--- src/rtl/tlu_pkg.sv ---
// Shared types and constants for the TLU trigger transmitter.
package tlu_pkg;

    // TLU_TRIGGER protocol modes as presented on CONF_MODE.
    localparam logic [1:0] MODE_PULSE    = 2'd0;
    localparam logic [1:0] MODE_HS       = 2'd1;
    localparam logic [1:0] MODE_DATA     = 2'd2;
    localparam logic [1:0] MODE_RESERVED = 2'd3;

    // Transmitter state encoding.
    typedef enum logic [1:0] {
        StIdle    = 2'd0,
        StTrig    = 2'd1,
        StData    = 2'd2,
        StWaitLow = 2'd3
    } state_e;

    // The reserved mode behaves as a plain busy handshake.
    function automatic logic [1:0] mode_norm(input logic [1:0] mode);
        return (mode == MODE_RESERVED) ? MODE_HS : mode;
    endfunction

endpackage

--- src/rtl/tlu_tx_hs_if.sv ---
// Trigger request side and TLU cable side of the transmitter.
interface tlu_tx_hs_if #(
    parameter int unsigned TRIG_ID_WIDTH = 15
) ();

    logic                     TRIG;
    logic [TRIG_ID_WIDTH-1:0] TRIG_ID;
    logic                     READY;
    logic                     BUSY_OUT;
    logic                     TLU_CLOCK;
    logic                     TLU_BUSY;
    logic                     TLU_TRIGGER;
    logic                     TLU_RESET;

    // Transmitter view: drives the TLU lines and reports its own status.
    modport master (
        input  TRIG,
        input  TRIG_ID,
        input  TLU_CLOCK,
        input  TLU_BUSY,
        output READY,
        output BUSY_OUT,
        output TLU_TRIGGER,
        output TLU_RESET
    );

    // Environment view: trigger generator plus the TLU itself.
    modport slave (
        output TRIG,
        output TRIG_ID,
        output TLU_CLOCK,
        output TLU_BUSY,
        input  READY,
        input  BUSY_OUT,
        input  TLU_TRIGGER,
        input  TLU_RESET
    );

endinterface

--- src/rtl/tlu_sync.sv ---
// Multi-flop synchroniser for a single asynchronous input.
module tlu_sync #(
    parameter int unsigned SYNC_STAGES = 2
) (
    input  logic CLK,
    input  logic RST_N,
    input  logic d,
    output logic q
);

    logic [SYNC_STAGES-1:0] stages_q;

    // Shift the asynchronous input through the flop chain.
    always_ff @(posedge CLK or negedge RST_N) begin
        if (!RST_N) begin
            stages_q <= '0;
        end else begin
            stages_q <= {stages_q[SYNC_STAGES-2:0], d};
        end
    end

    assign q = stages_q[SYNC_STAGES-1];

endmodule

--- src/rtl/tlu_tx_hs.sv ---
// TLU trigger transmitter: pulse, busy handshake and serial-ID handshake modes.
module tlu_tx_hs
    import tlu_pkg::*;
#(
    parameter int unsigned TRIG_ID_WIDTH = 15,
    parameter int unsigned TIMEOUT_WIDTH = 16,
    parameter int unsigned CNT_WIDTH     = 16,
    parameter int unsigned SYNC_STAGES   = 2
) (
    input  logic                     SYS_CLK,
    input  logic                     SYS_RST_N,
    input  logic                     ENABLE,
    input  logic [1:0]               CONF_MODE,
    input  logic [7:0]               CONF_TRIG_LEN,
    input  logic [TIMEOUT_WIDTH-1:0] CONF_TIME_OUT,
    output logic [CNT_WIDTH-1:0]     SKIP_CNT,
    output logic [CNT_WIDTH-1:0]     TIMEOUT_CNT,
    input  logic                     CNT_CLR,
    tlu_tx_hs_if.master              bus
);

    logic busy_s;
    logic clk_s;
    logic clk_s_d;
    logic clk_rise;
    logic init_q;
    logic ready;
    logic accept;
    logic skip_evt;
    logic timeout_evt;
    logic busy_out;
    logic trig_d;
    logic trig_q;

    state_e                   state_d, state_q;
    logic [TRIG_ID_WIDTH:0]   sr_d, sr_q;
    logic [TIMEOUT_WIDTH-1:0] tmo_d, tmo_q;
    logic                     tmo_en_d, tmo_en_q;
    logic [7:0]               pulse_d, pulse_q;
    logic [1:0]               mode_d, mode_q;
    logic [CNT_WIDTH-1:0]     skip_cnt_d, skip_cnt_q;
    logic [CNT_WIDTH-1:0]     tmo_cnt_d, tmo_cnt_q;

    tlu_sync #(
        .SYNC_STAGES(SYNC_STAGES)
    ) u_sync_busy (
        .CLK  (SYS_CLK),
        .RST_N(SYS_RST_N),
        .d    (bus.TLU_BUSY),
        .q    (busy_s)
    );

    tlu_sync #(
        .SYNC_STAGES(SYNC_STAGES)
    ) u_sync_clk (
        .CLK  (SYS_CLK),
        .RST_N(SYS_RST_N),
        .d    (bus.TLU_CLOCK),
        .q    (clk_s)
    );

    // Edge detector on the synchronised TLU clock; init flag keeps READY low in reset.
    always_ff @(posedge SYS_CLK or negedge SYS_RST_N) begin
        if (!SYS_RST_N) begin
            clk_s_d <= 1'b0;
            init_q  <= 1'b0;
        end else begin
            clk_s_d <= clk_s;
            init_q  <= 1'b1;
        end
    end

    assign clk_rise = clk_s & ~clk_s_d;
    assign ready    = init_q & (state_q == StIdle) & ~busy_s & ENABLE;
    assign accept   = bus.TRIG & ready;
    assign skip_evt = bus.TRIG & ~ready & ENABLE;

    // Next-state logic; trig_d is the line level for the current state, registered below.
    always_comb begin
        state_d     = state_q;
        sr_d        = sr_q;
        tmo_d       = tmo_q;
        tmo_en_d    = tmo_en_q;
        pulse_d     = pulse_q;
        mode_d      = mode_q;
        timeout_evt = 1'b0;
        busy_out    = 1'b0;
        trig_d      = 1'b0;

        unique case (state_q)
            StIdle: begin
                if (accept) begin
                    state_d  = StTrig;
                    sr_d     = {bus.TRIG_ID, 1'b0};
                    tmo_d    = CONF_TIME_OUT;
                    tmo_en_d = |CONF_TIME_OUT;
                    pulse_d  = (CONF_TRIG_LEN == 8'd0) ? 8'd1 : CONF_TRIG_LEN;
                    mode_d   = mode_norm(CONF_MODE);
                end
            end
            StTrig: begin
                trig_d = 1'b1;
                if (mode_q == MODE_PULSE) begin
                    if (pulse_q <= 8'd1) begin
                        state_d = StIdle;
                    end else begin
                        pulse_d = pulse_q - 8'd1;
                    end
                end else begin
                    busy_out = 1'b1;
                    // Busy takes priority over a coincident timeout expiry.
                    if (busy_s) begin
                        state_d = (mode_q == MODE_DATA) ? StData : StWaitLow;
                    end else if (tmo_en_q && (tmo_q == TIMEOUT_WIDTH'(1))) begin
                        state_d     = StIdle;
                        timeout_evt = 1'b1;
                    end else if (tmo_q != '0) begin
                        tmo_d = tmo_q - TIMEOUT_WIDTH'(1);
                    end
                end
            end
            StData: begin
                busy_out = 1'b1;
                trig_d   = sr_q[0];
                if (!busy_s) begin
                    state_d = StIdle;
                end else if (clk_rise) begin
                    sr_d = sr_q >> 1;
                end
            end
            StWaitLow: begin
                busy_out = 1'b1;
                if (!busy_s) begin
                    state_d = StIdle;
                end
            end
            default: begin
                state_d = StIdle;
            end
        endcase
    end

    // Transaction state and the registered TLU_TRIGGER line.
    always_ff @(posedge SYS_CLK or negedge SYS_RST_N) begin
        if (!SYS_RST_N) begin
            state_q  <= StIdle;
            sr_q     <= '0;
            tmo_q    <= '0;
            tmo_en_q <= 1'b0;
            pulse_q  <= 8'd0;
            mode_q   <= MODE_PULSE;
            trig_q   <= 1'b0;
        end else begin
            state_q  <= state_d;
            sr_q     <= sr_d;
            tmo_q    <= tmo_d;
            tmo_en_q <= tmo_en_d;
            pulse_q  <= pulse_d;
            mode_q   <= mode_d;
            trig_q   <= trig_d;
        end
    end

    // Saturating status counters; clear wins over a same-cycle increment.
    always_comb begin
        skip_cnt_d = skip_cnt_q;
        tmo_cnt_d  = tmo_cnt_q;
        if (CNT_CLR) begin
            skip_cnt_d = '0;
            tmo_cnt_d  = '0;
        end else begin
            if (skip_evt && !(&skip_cnt_q)) begin
                skip_cnt_d = skip_cnt_q + CNT_WIDTH'(1);
            end
            if (timeout_evt && !(&tmo_cnt_q)) begin
                tmo_cnt_d = tmo_cnt_q + CNT_WIDTH'(1);
            end
        end
    end

    // Status counter registers.
    always_ff @(posedge SYS_CLK or negedge SYS_RST_N) begin
        if (!SYS_RST_N) begin
            skip_cnt_q <= '0;
            tmo_cnt_q  <= '0;
        end else begin
            skip_cnt_q <= skip_cnt_d;
            tmo_cnt_q  <= tmo_cnt_d;
        end
    end

    assign bus.READY       = ready;
    assign bus.BUSY_OUT    = busy_out;
    assign bus.TLU_TRIGGER = trig_q;
    assign bus.TLU_RESET   = 1'b0;
    assign SKIP_CNT        = skip_cnt_q;
    assign TIMEOUT_CNT     = tmo_cnt_q;

endmodule

--- src/flat_wrapper.sv ---
// flat-port wrapper written by rule: the top's interface ports become plain ports
module tlu_tx_hs_flat import tlu_pkg::*;
#(
    parameter int unsigned TRIG_ID_WIDTH = 15,
    parameter int unsigned TIMEOUT_WIDTH = 16,
    parameter int unsigned CNT_WIDTH     = 16,
    parameter int unsigned SYNC_STAGES   = 2
)
  (SYS_CLK, SYS_RST_N, ENABLE, CONF_MODE, CONF_TRIG_LEN, CONF_TIME_OUT, SKIP_CNT, TIMEOUT_CNT, CNT_CLR, bus_TRIG, bus_TRIG_ID, bus_TLU_CLOCK, bus_TLU_BUSY, bus_READY, bus_BUSY_OUT, bus_TLU_TRIGGER, bus_TLU_RESET);
  tlu_tx_hs_if #(.TRIG_ID_WIDTH(TRIG_ID_WIDTH)) bus_i ();
  input  logic SYS_CLK;
  input  logic SYS_RST_N;
  input  logic ENABLE;
  input  logic [1:0] CONF_MODE;
  input  logic [7:0] CONF_TRIG_LEN;
  input  logic [TIMEOUT_WIDTH-1:0] CONF_TIME_OUT;
  output logic [CNT_WIDTH-1:0] SKIP_CNT;
  output logic [CNT_WIDTH-1:0] TIMEOUT_CNT;
  input  logic CNT_CLR;
  input wire logic [$bits(bus_i.TRIG)-1:0] bus_TRIG;
  input wire logic [$bits(bus_i.TRIG_ID)-1:0] bus_TRIG_ID;
  input wire logic [$bits(bus_i.TLU_CLOCK)-1:0] bus_TLU_CLOCK;
  input wire logic [$bits(bus_i.TLU_BUSY)-1:0] bus_TLU_BUSY;
  output wire logic [$bits(bus_i.READY)-1:0] bus_READY;
  output wire logic [$bits(bus_i.BUSY_OUT)-1:0] bus_BUSY_OUT;
  output wire logic [$bits(bus_i.TLU_TRIGGER)-1:0] bus_TLU_TRIGGER;
  output wire logic [$bits(bus_i.TLU_RESET)-1:0] bus_TLU_RESET;
  assign bus_i.TRIG = bus_TRIG;
  assign bus_i.TRIG_ID = bus_TRIG_ID;
  assign bus_i.TLU_CLOCK = bus_TLU_CLOCK;
  assign bus_i.TLU_BUSY = bus_TLU_BUSY;
  assign bus_READY = bus_i.READY;
  assign bus_BUSY_OUT = bus_i.BUSY_OUT;
  assign bus_TLU_TRIGGER = bus_i.TLU_TRIGGER;
  assign bus_TLU_RESET = bus_i.TLU_RESET;
  tlu_tx_hs #(.TRIG_ID_WIDTH(TRIG_ID_WIDTH), .TIMEOUT_WIDTH(TIMEOUT_WIDTH), .CNT_WIDTH(CNT_WIDTH), .SYNC_STAGES(SYNC_STAGES)) u_core (.SYS_CLK(SYS_CLK), .SYS_RST_N(SYS_RST_N), .ENABLE(ENABLE), .CONF_MODE(CONF_MODE), .CONF_TRIG_LEN(CONF_TRIG_LEN), .CONF_TIME_OUT(CONF_TIME_OUT), .SKIP_CNT(SKIP_CNT), .TIMEOUT_CNT(TIMEOUT_CNT), .CNT_CLR(CNT_CLR), .bus(bus_i));
endmodule
--- config.mk ---
export PLATFORM = asap7
export DESIGN_NAME = tlu_tx_hs_flat
export DESIGN_NICKNAME = d
export VERILOG_FILES = /design/src/rtl/tlu_pkg.sv /design/src/rtl/tlu_tx_hs_if.sv /design/src/rtl/tlu_sync.sv /design/src/rtl/tlu_tx_hs.sv /design/src/flat_wrapper.sv
export SDC_FILE = /design/constraint.sdc
export NUM_CORES = 1
export LEC_CHECK = 0
export BUFFER_PORTS_ARGS = -buffer_cell BUFx2_ASAP7_75t_R
export CAP_MARGIN = 15
export CORE_MARGIN = 1
export CORE_UTILIZATION = 53
export CORNER = BC
export CTS_CLUSTER_SIZE = 40
export DETAILED_ROUTE_END_ITERATION = 8
export PLACE_DENSITY = 0.86
export REMOVE_ABC_BUFFERS = 1
export SLEW_MARGIN = 15
export SYNTH_ARGS = -nofsm -noshare
export SYNTH_HDL_FRONTEND = slang
export SYNTH_HIERARCHICAL = 1
export SYNTH_MINIMUM_KEEP_SIZE = 0
export SYNTH_SLANG_ARGS = --single-unit
--- constraint.sdc ---
# times in ps, capacitances in fF
create_clock -name SYS_CLK -period 230 [get_ports SYS_CLK]
set_input_delay 11.5 -clock SYS_CLK [delete_from_list [all_inputs] [get_ports SYS_CLK]]
set_output_delay 11.5 -clock SYS_CLK [all_outputs]
set_load 1 [all_outputs]
* After elaboration in Yosys (flattened, before gate mapping) *
Index checks and enable logic that the tools add are counted.

word-level totals
  flip-flop bits (word level) = 84
  input port bits = 48
  output and inout bits = 36
  logic and storage cells = 103

cells by class
  $add $sub $neg = 4
  magnitude comparators = 1
  eq/ne operators = 18
  muxes and demuxes = 35
  bitwise logic cells = 10
  reduce and logical (&&, ||, !) cells = 22

operators with widths
  kind                                                                     number
  16-bit 2-to-1 mux                                                        12
  16-bit one-hot mux with 2 select lines                                   2
  16-bit by 1-bit adder with 16-bit output (second input constant)         2
  8-bit 2-to-1 mux                                                         4
  16-bit AND reduction                                                     2
  16-bit by 1-bit equality test with 1-bit output (second input constant)  1
  8-bit one-hot mux with 2 select lines                                    1
  16-bit nonzero test                                                      1
  16-bit OR reduction                                                      1
  16-bit by 1-bit subtractor with 16-bit output (second input constant)    1
  2-bit 2-to-1 mux                                                         7
  2-bit != test (second input constant)                                    6
  4-bit AND reduction                                                      3
  2-bit equality test (second input constant)                              4
  8-bit by 1-bit <= comparator with 1-bit output (second input constant)   1
  8-bit zero test                                                          1
  2-bit by 1-bit != test with 1-bit output (second input constant)         4
  2-bit nonzero test                                                       4
  8-bit by 1-bit subtractor with 8-bit output (second input constant)      1
  1-bit AND                                                                7
  1-bit 2-to-1 mux                                                         6
  2-bit one-hot mux with 3 select lines                                    1
  6-bit AND reduction                                                      1
  2-bit zero test                                                          2
  other kinds (9)                                                          15

* Depth between registers and ports, before layout *
  depth in word-level cells = 10
  depth in mapped cells = 9
  depth with buffers taken out = 6

* Hierarchy *
The synthesis kept the hierarchy.

modules (own cells, without submodules)
  module     times used  cells an instance  area each (um^2)  sequential area each (um^2)
  tlu_tx_hs  1           521                72.317            30.326
  tlu_sync   2           5                  0.948             0.758

* Worst setup path after synthesis *
Ideal clock, no wire load.

  path type = reg-to-reg
  from = reg u_core.tmo_q[4]
  to = reg u_core.tmo_cnt_q[8], in the netlist u_core/TIMEOUT_CNT[8]
  setup time = 14.9 ps
  data arrival time = 206.7 ps
  data required time = 215.1 ps
  path slack = 8.5 ps
  stages on the path, launching flop included = 9
  buffers on the path = 3
  period minus slack after synthesis = 221.5 ps
  path through = DFFASRHQNx1 AND4x1 BUFx3 AND2x2 AND4x1 BUFx3 BUFx4f AO31x2 AND3x1

between the ends
  word-level cells in the longest chain between the ends = 8

ends and longest elaborated chain
  what                                             RTL line          source
  start, declared                                  tlu_tx_hs.sv:37   logic [TIMEOUT_WIDTH-1:0] tmo_d, tmo_q;
  start signal, assigned                           tlu_tx_hs.sv:156  tmo_q <= tmo_d;
  16-bit by 1-bit equality test with 1-bit output  tlu_tx_hs.sv:114  end else if (tmo_en_q && (tmo_q == TIMEOUT_WIDTH'(1))) begin
  1-bit logical AND                                tlu_tx_hs.sv:114
  1-bit 2-to-1 mux                                 tlu_tx_hs.sv:114
  1-bit 2-to-1 mux                                 tlu_tx_hs.sv:112  if (busy_s) begin
  1-bit 2-to-1 mux                                 tlu_tx_hs.sv:103  if (mode_q == MODE_PULSE) begin
  1-bit 2-to-1 mux                                 tlu_tx_hs.sv:90   unique case (state_q)
  1-bit logical AND                                tlu_tx_hs.sv:175  if (timeout_evt && !(&tmo_cnt_q)) begin
  2-bit nonzero test (no source line)              n/a
  end signal, assigned                             tlu_tx_hs.sv:188  tmo_cnt_q <= tmo_cnt_d;
  end, declared                                    tlu_tx_hs.sv:42   logic [CNT_WIDTH-1:0] tmo_cnt_d, tmo_cnt_q;

No other way between the ends.
A chain may end at the register's enable or synchronous reset.

* Worst setup path after layout *
  from = reg u_core.tmo_cnt_q[5], in the netlist u_core/TIMEOUT_CNT[5]
  to = reg u_core.tmo_cnt_q[9], in the netlist u_core/TIMEOUT_CNT[9]

between the ends
  word-level cells in the longest chain between the ends = 4
  elaborated cells on any way between the ends = 7
  classes of those cells = add/sub: 1; mux: 2; reduce/logical: 4

ends and longest elaborated chain
  what
  branches (longest 4 deep; another with 16-bit by 1-bit adder with 16-bit output)

Parallel ways; which one is timed is not known. The select of a mux whose other input is x is not followed.

==> impl_summary.md <==
Global route
In the global route stage, M2 resource usage came out at 0.231. The number of global-route vias before repair was around 5800. The global-route wire length before repair is 2700 um. The most heavily used metal layer in global routing is M2. The M4 usage in global routing is 0.0245. The routing usage on M3 is 0.227. The largest net degree at the start of global routing is 38. The remaining global-route overflow is 0.

The total global routing track utilization is 0.106.

Routing
The per-cell routed wire length is around 1.9 um. The number of iterations in the first detailed-routing pass is 4. The final layout contains routed wiring with a total length of around 1700 um. For this run, design rule violations remaining after detail routing come to 0. The routed layout has 6210 vias. In this run, the number of DRC markers left after iteration 0 of detailed routing was around 230. Using the TritonRoute via totals, the vias-per-cell ratio works out to between 7 and 8. The post-route antenna net violation count is 0.

Critical path
The register-to-register setup slack is 8 ps. STA classifies the critical path endpoint as a flip-flop. In this run the critical register-to-register path is captured at u_core/TIMEOUT_CNT[9].

The maximum fanout encountered on the critical timing path is 8. STA classifies the critical path startpoint as a flip-flop. The path depth of the worst reg2reg path is 6. The worst register-to-register path begins at u_core/TIMEOUT_CNT[5]. At the worst endpoint, the arrival time is approximately 270 ps. The critical path is of the reg -> reg type. The endpoint required time on the critical path is roughly 280 ps.

CTS
Buffers added to address setup during post-CTS repair amount to 0. The number of sinks driven by the clock tree is 84. The number of levels in the clock H-tree is 3. The clock-pin slew on the worst setup and hold paths is approximately 20 ps. The number of resized instances in the post-cts repair step is 0.

In this run the deepest clock path goes through 2 buffers. The CTS tree is built. Buffers inserted during clock tree synthesis total 9. The worst-skew pair later-pin latency is approximately 50 ps. The buffer cell driving the clock tree root is BUFx4_ASAP7_75t_R.

Placement
The number of input and output port buffers inserted is between 80 and 90. The half-perimeter wire length of the detailed placement result is roughly 1200 um. The post-place setup slack is about 13 ps.

The congestion estimate from routability-driven global placement came to 0.576. The placed instances occupy a cell area of 87.0 sq um.

Min path
The worst hold path cell count is 5. The critical hold path startpoint is bus_TRIG_ID[12]. The end point of the most critical hold path is u_core/sr_q[13]. The class of the tightest hold or removal check is in -> reg.

Yosys
The average cell area after synthesis is between 0.1 and 0.15 sq um. The yosys synthesis warning count is 35. In this run the cell area of the synthesized design comes to ~74 sq um. The most used flip-flop cell after synthesis is DFFASRHQNx1_ASAP7_75t_R. The number of different library cells used by synthesis comes to 39. By instance count, the leading cell after synthesis is DFFASRHQNx1_ASAP7_75t_R. The commonest cells after synthesis are 84 x DFFASRHQNx1_ASAP7_75t_R, 60 x INVx1_ASAP7_75t_R, 37 x AO21x1_ASAP7_75t_R. DFFASRHQNx1_ASAP7_75t_R takes more of the synthesized area than any other cell.

The share of the Yosys chip area taken by registers is 0.429. Counting flops and latches in the post-synthesis netlist gives between 80 and 90. In the post-synthesis netlist, the biggest area contributors are DFFASRHQNx1_ASAP7_75t_R 43%, AOI21x1_ASAP7_75t_R 4.6%, AO21x1_ASAP7_75t_R 4.4%.

The async set or reset register ratio after synthesis is 1.00. In the synthesized netlist, the number of instances is between 500 and 600. The top-area cell type share of the netlist area is 0.429.

STA
Setup violations remaining at the end of the flow were counted as 0. For the pin with the worst max-slew slack, the measured transition is around 90 ps. The number of hold-slack violations in the final timing report came to 0. After layout, the minimum clock period comes to between 200 and 250 ps. The max-slew headroom at the worst pin is 0.719.

Based on the critical path, the design can be clocked at up to 4510 MHz. Setup repair after global routing left no endpoint under its margin. The number of max-slew violations in the final report is 0. Of the available clock period, the critical path in the final layout requires 0.963. Across the routed clock network, the largest skew measured is ~4.0 ps.

The least setup slack across all paths after layout is around 8.4 ps. The aggregate negative setup slack is 0 ps.

Floorplan
The cell row count is 43. The x dimension of the die is 13.8 um. The total core area is ~140 sq um. For this configuration, the core starts out at a cell density of 0.543. The die is between 10 and 15 um tall. The floorplan step defined a die boundary enclosing around 190 sq um.

The number of primary I/O pins is 84.

Layout
Once layout is done, the placed cells without fillers occupy 94.4 sq um. The filler cells instantiated in the layout total between 600 and 700. The final net count is around 840. 0 antenna diodes ended up in the layout. The fraction of layout instances using a drive strength above 1 is 0.384. Relative to the synthesized area, the layout overhead comes to 27.3%.

Power and ir drop
The leakage power total is slightly below 50 nW. The overall power consumption is roughly 0.0020 W. VDD sags by at most approximately 6900 uV. Dividing total power by cell area gives a power density of about 22000 mW/mm^2.

Outcome
The run finished with clean final reports.

Job
The tool flagged a number of max-cap violations equal to 0.
cell type report:
class / count / area [sq um] / area share
multi-input cells: 350 / 37.0 / 0.392
flip-flops and latches: 84 / 31.8 / 0.337
repair buffers: 195 / 14.8 / 0.156
tie cells: 86 / 3.76 / 0.0398
inverters: 64 / 2.92 / 0.0309
well taps: 86 / 2.51 / 0.0266
clock buffers: 11 / 1.22 / 0.0130
clock inverters: 5 / 0.423 / 0.00448
stage by stage:
stage	std cells	hold WS [ps]	utilization
after floorplan	584	-5.40	-
after global placement	786	12.6	0.637
after detailed placement	786	12.6	0.637
after CTS	877	0.301	0.689
after global routing	881	0.0810	0.691
final	881	2.03	0.691
worst max-delay path, cell delays in order (launching register included):
cell and delay [ps]:
DFFASRHQNx1_ASAP7_75t_R 48, OR4x2_ASAP7_75t_R 41, OR5x1_ASAP7_75t_R 42, BUFx3_ASAP7_75t_R 23
OR2x4_ASAP7_75t_R 28, AND5x1_ASAP7_75t_R 20, AO21x1_ASAP7_75t_R 16
sequential cells by signal, summed over array words and instances (netlist names), 2 cells and up:
signal                       count
u_core/TIMEOUT_CNT              16
u_core/mode_q                    2
u_core/sr_q                     16
u_core/state_q                   2
u_core/pulse_q                   8
u_core/SKIP_CNT                 16
u_core/tmo_q                    16
u_core/u_sync_clk/stages_q       2
u_core/u_sync_busy/stages_q      2
placed cells by master, fill, tap and decap left out, types with 8 or more instances in the layout:
cell	n
BUFx2_ASAP7_75t_R	162
TIEHIx1_ASAP7_75t_R	85
DFFASRHQNx1_ASAP7_75t_R	84
INVx1_ASAP7_75t_R	60
AO21x1_ASAP7_75t_R	37
BUFx3_ASAP7_75t_R	33
NAND2x1_ASAP7_75t_R	32
AND3x1_ASAP7_75t_R	31
AOI21x1_ASAP7_75t_R	29
AND2x2_ASAP7_75t_R	24
OR3x1_ASAP7_75t_R	24
OA211x2_ASAP7_75t_R	22
NOR2x1_ASAP7_75t_R	16
OA21x2_ASAP7_75t_R	16
OR4x1_ASAP7_75t_R	15
AND4x1_ASAP7_75t_R	15
OAI21x1_ASAP7_75t_R	14
OR5x1_ASAP7_75t_R	11
BUFx4_ASAP7_75t_R	9
XNOR2x2_ASAP7_75t_R	8
AND5x1_ASAP7_75t_R	8
AO32x1_ASAP7_75t_R	8
metal layers:
layer / vias to the layer above / routed length, um
M1: 2335 / -
M7: - / 0
M2: 3355 / 545
M6: 0 / 0
M4: 75 / 168
M5: 0 / 61
M3: 445 / 877
power by group:
part | internal (W) | switching [W]
clock | 0.000142 | 0.000206
sequential | 0.000660 | 0.000141
combinational | 0.000413 | 0.000475
worst max-delay path by stage:
stage,endpoint,start
3_3_place_gp,u_core/TIMEOUT_CNT[9],u_core/TIMEOUT_CNT[5]
3_5_place_dp,u_core/TIMEOUT_CNT[9],u_core/TIMEOUT_CNT[5]
6_report,u_core/TIMEOUT_CNT[9],u_core/TIMEOUT_CNT[5]
4_1_cts,u_core/TIMEOUT_CNT[9],u_core/TIMEOUT_CNT[5]
2_1_floorplan,u_core/TIMEOUT_CNT[9],u_core/state_q[0]
5_1_grt,u_core/tmo_q[10],u_core/state_q[1]
timing repair:
item	CTS	global route
hold buffers	75	4
endpoints found under the setup margin	0	0
hold endpoints to repair	64	4
kinds of logic after synthesis:
family	share of synthesized area
buffers and inverters	0.0699
AOI/OAI and AO/OA	0.241
xor gates and xnor gates	0.0173
DFF	0.429
and+or+nand+nor	0.240
other	0.00236
(Power assumes the default switching activity.)
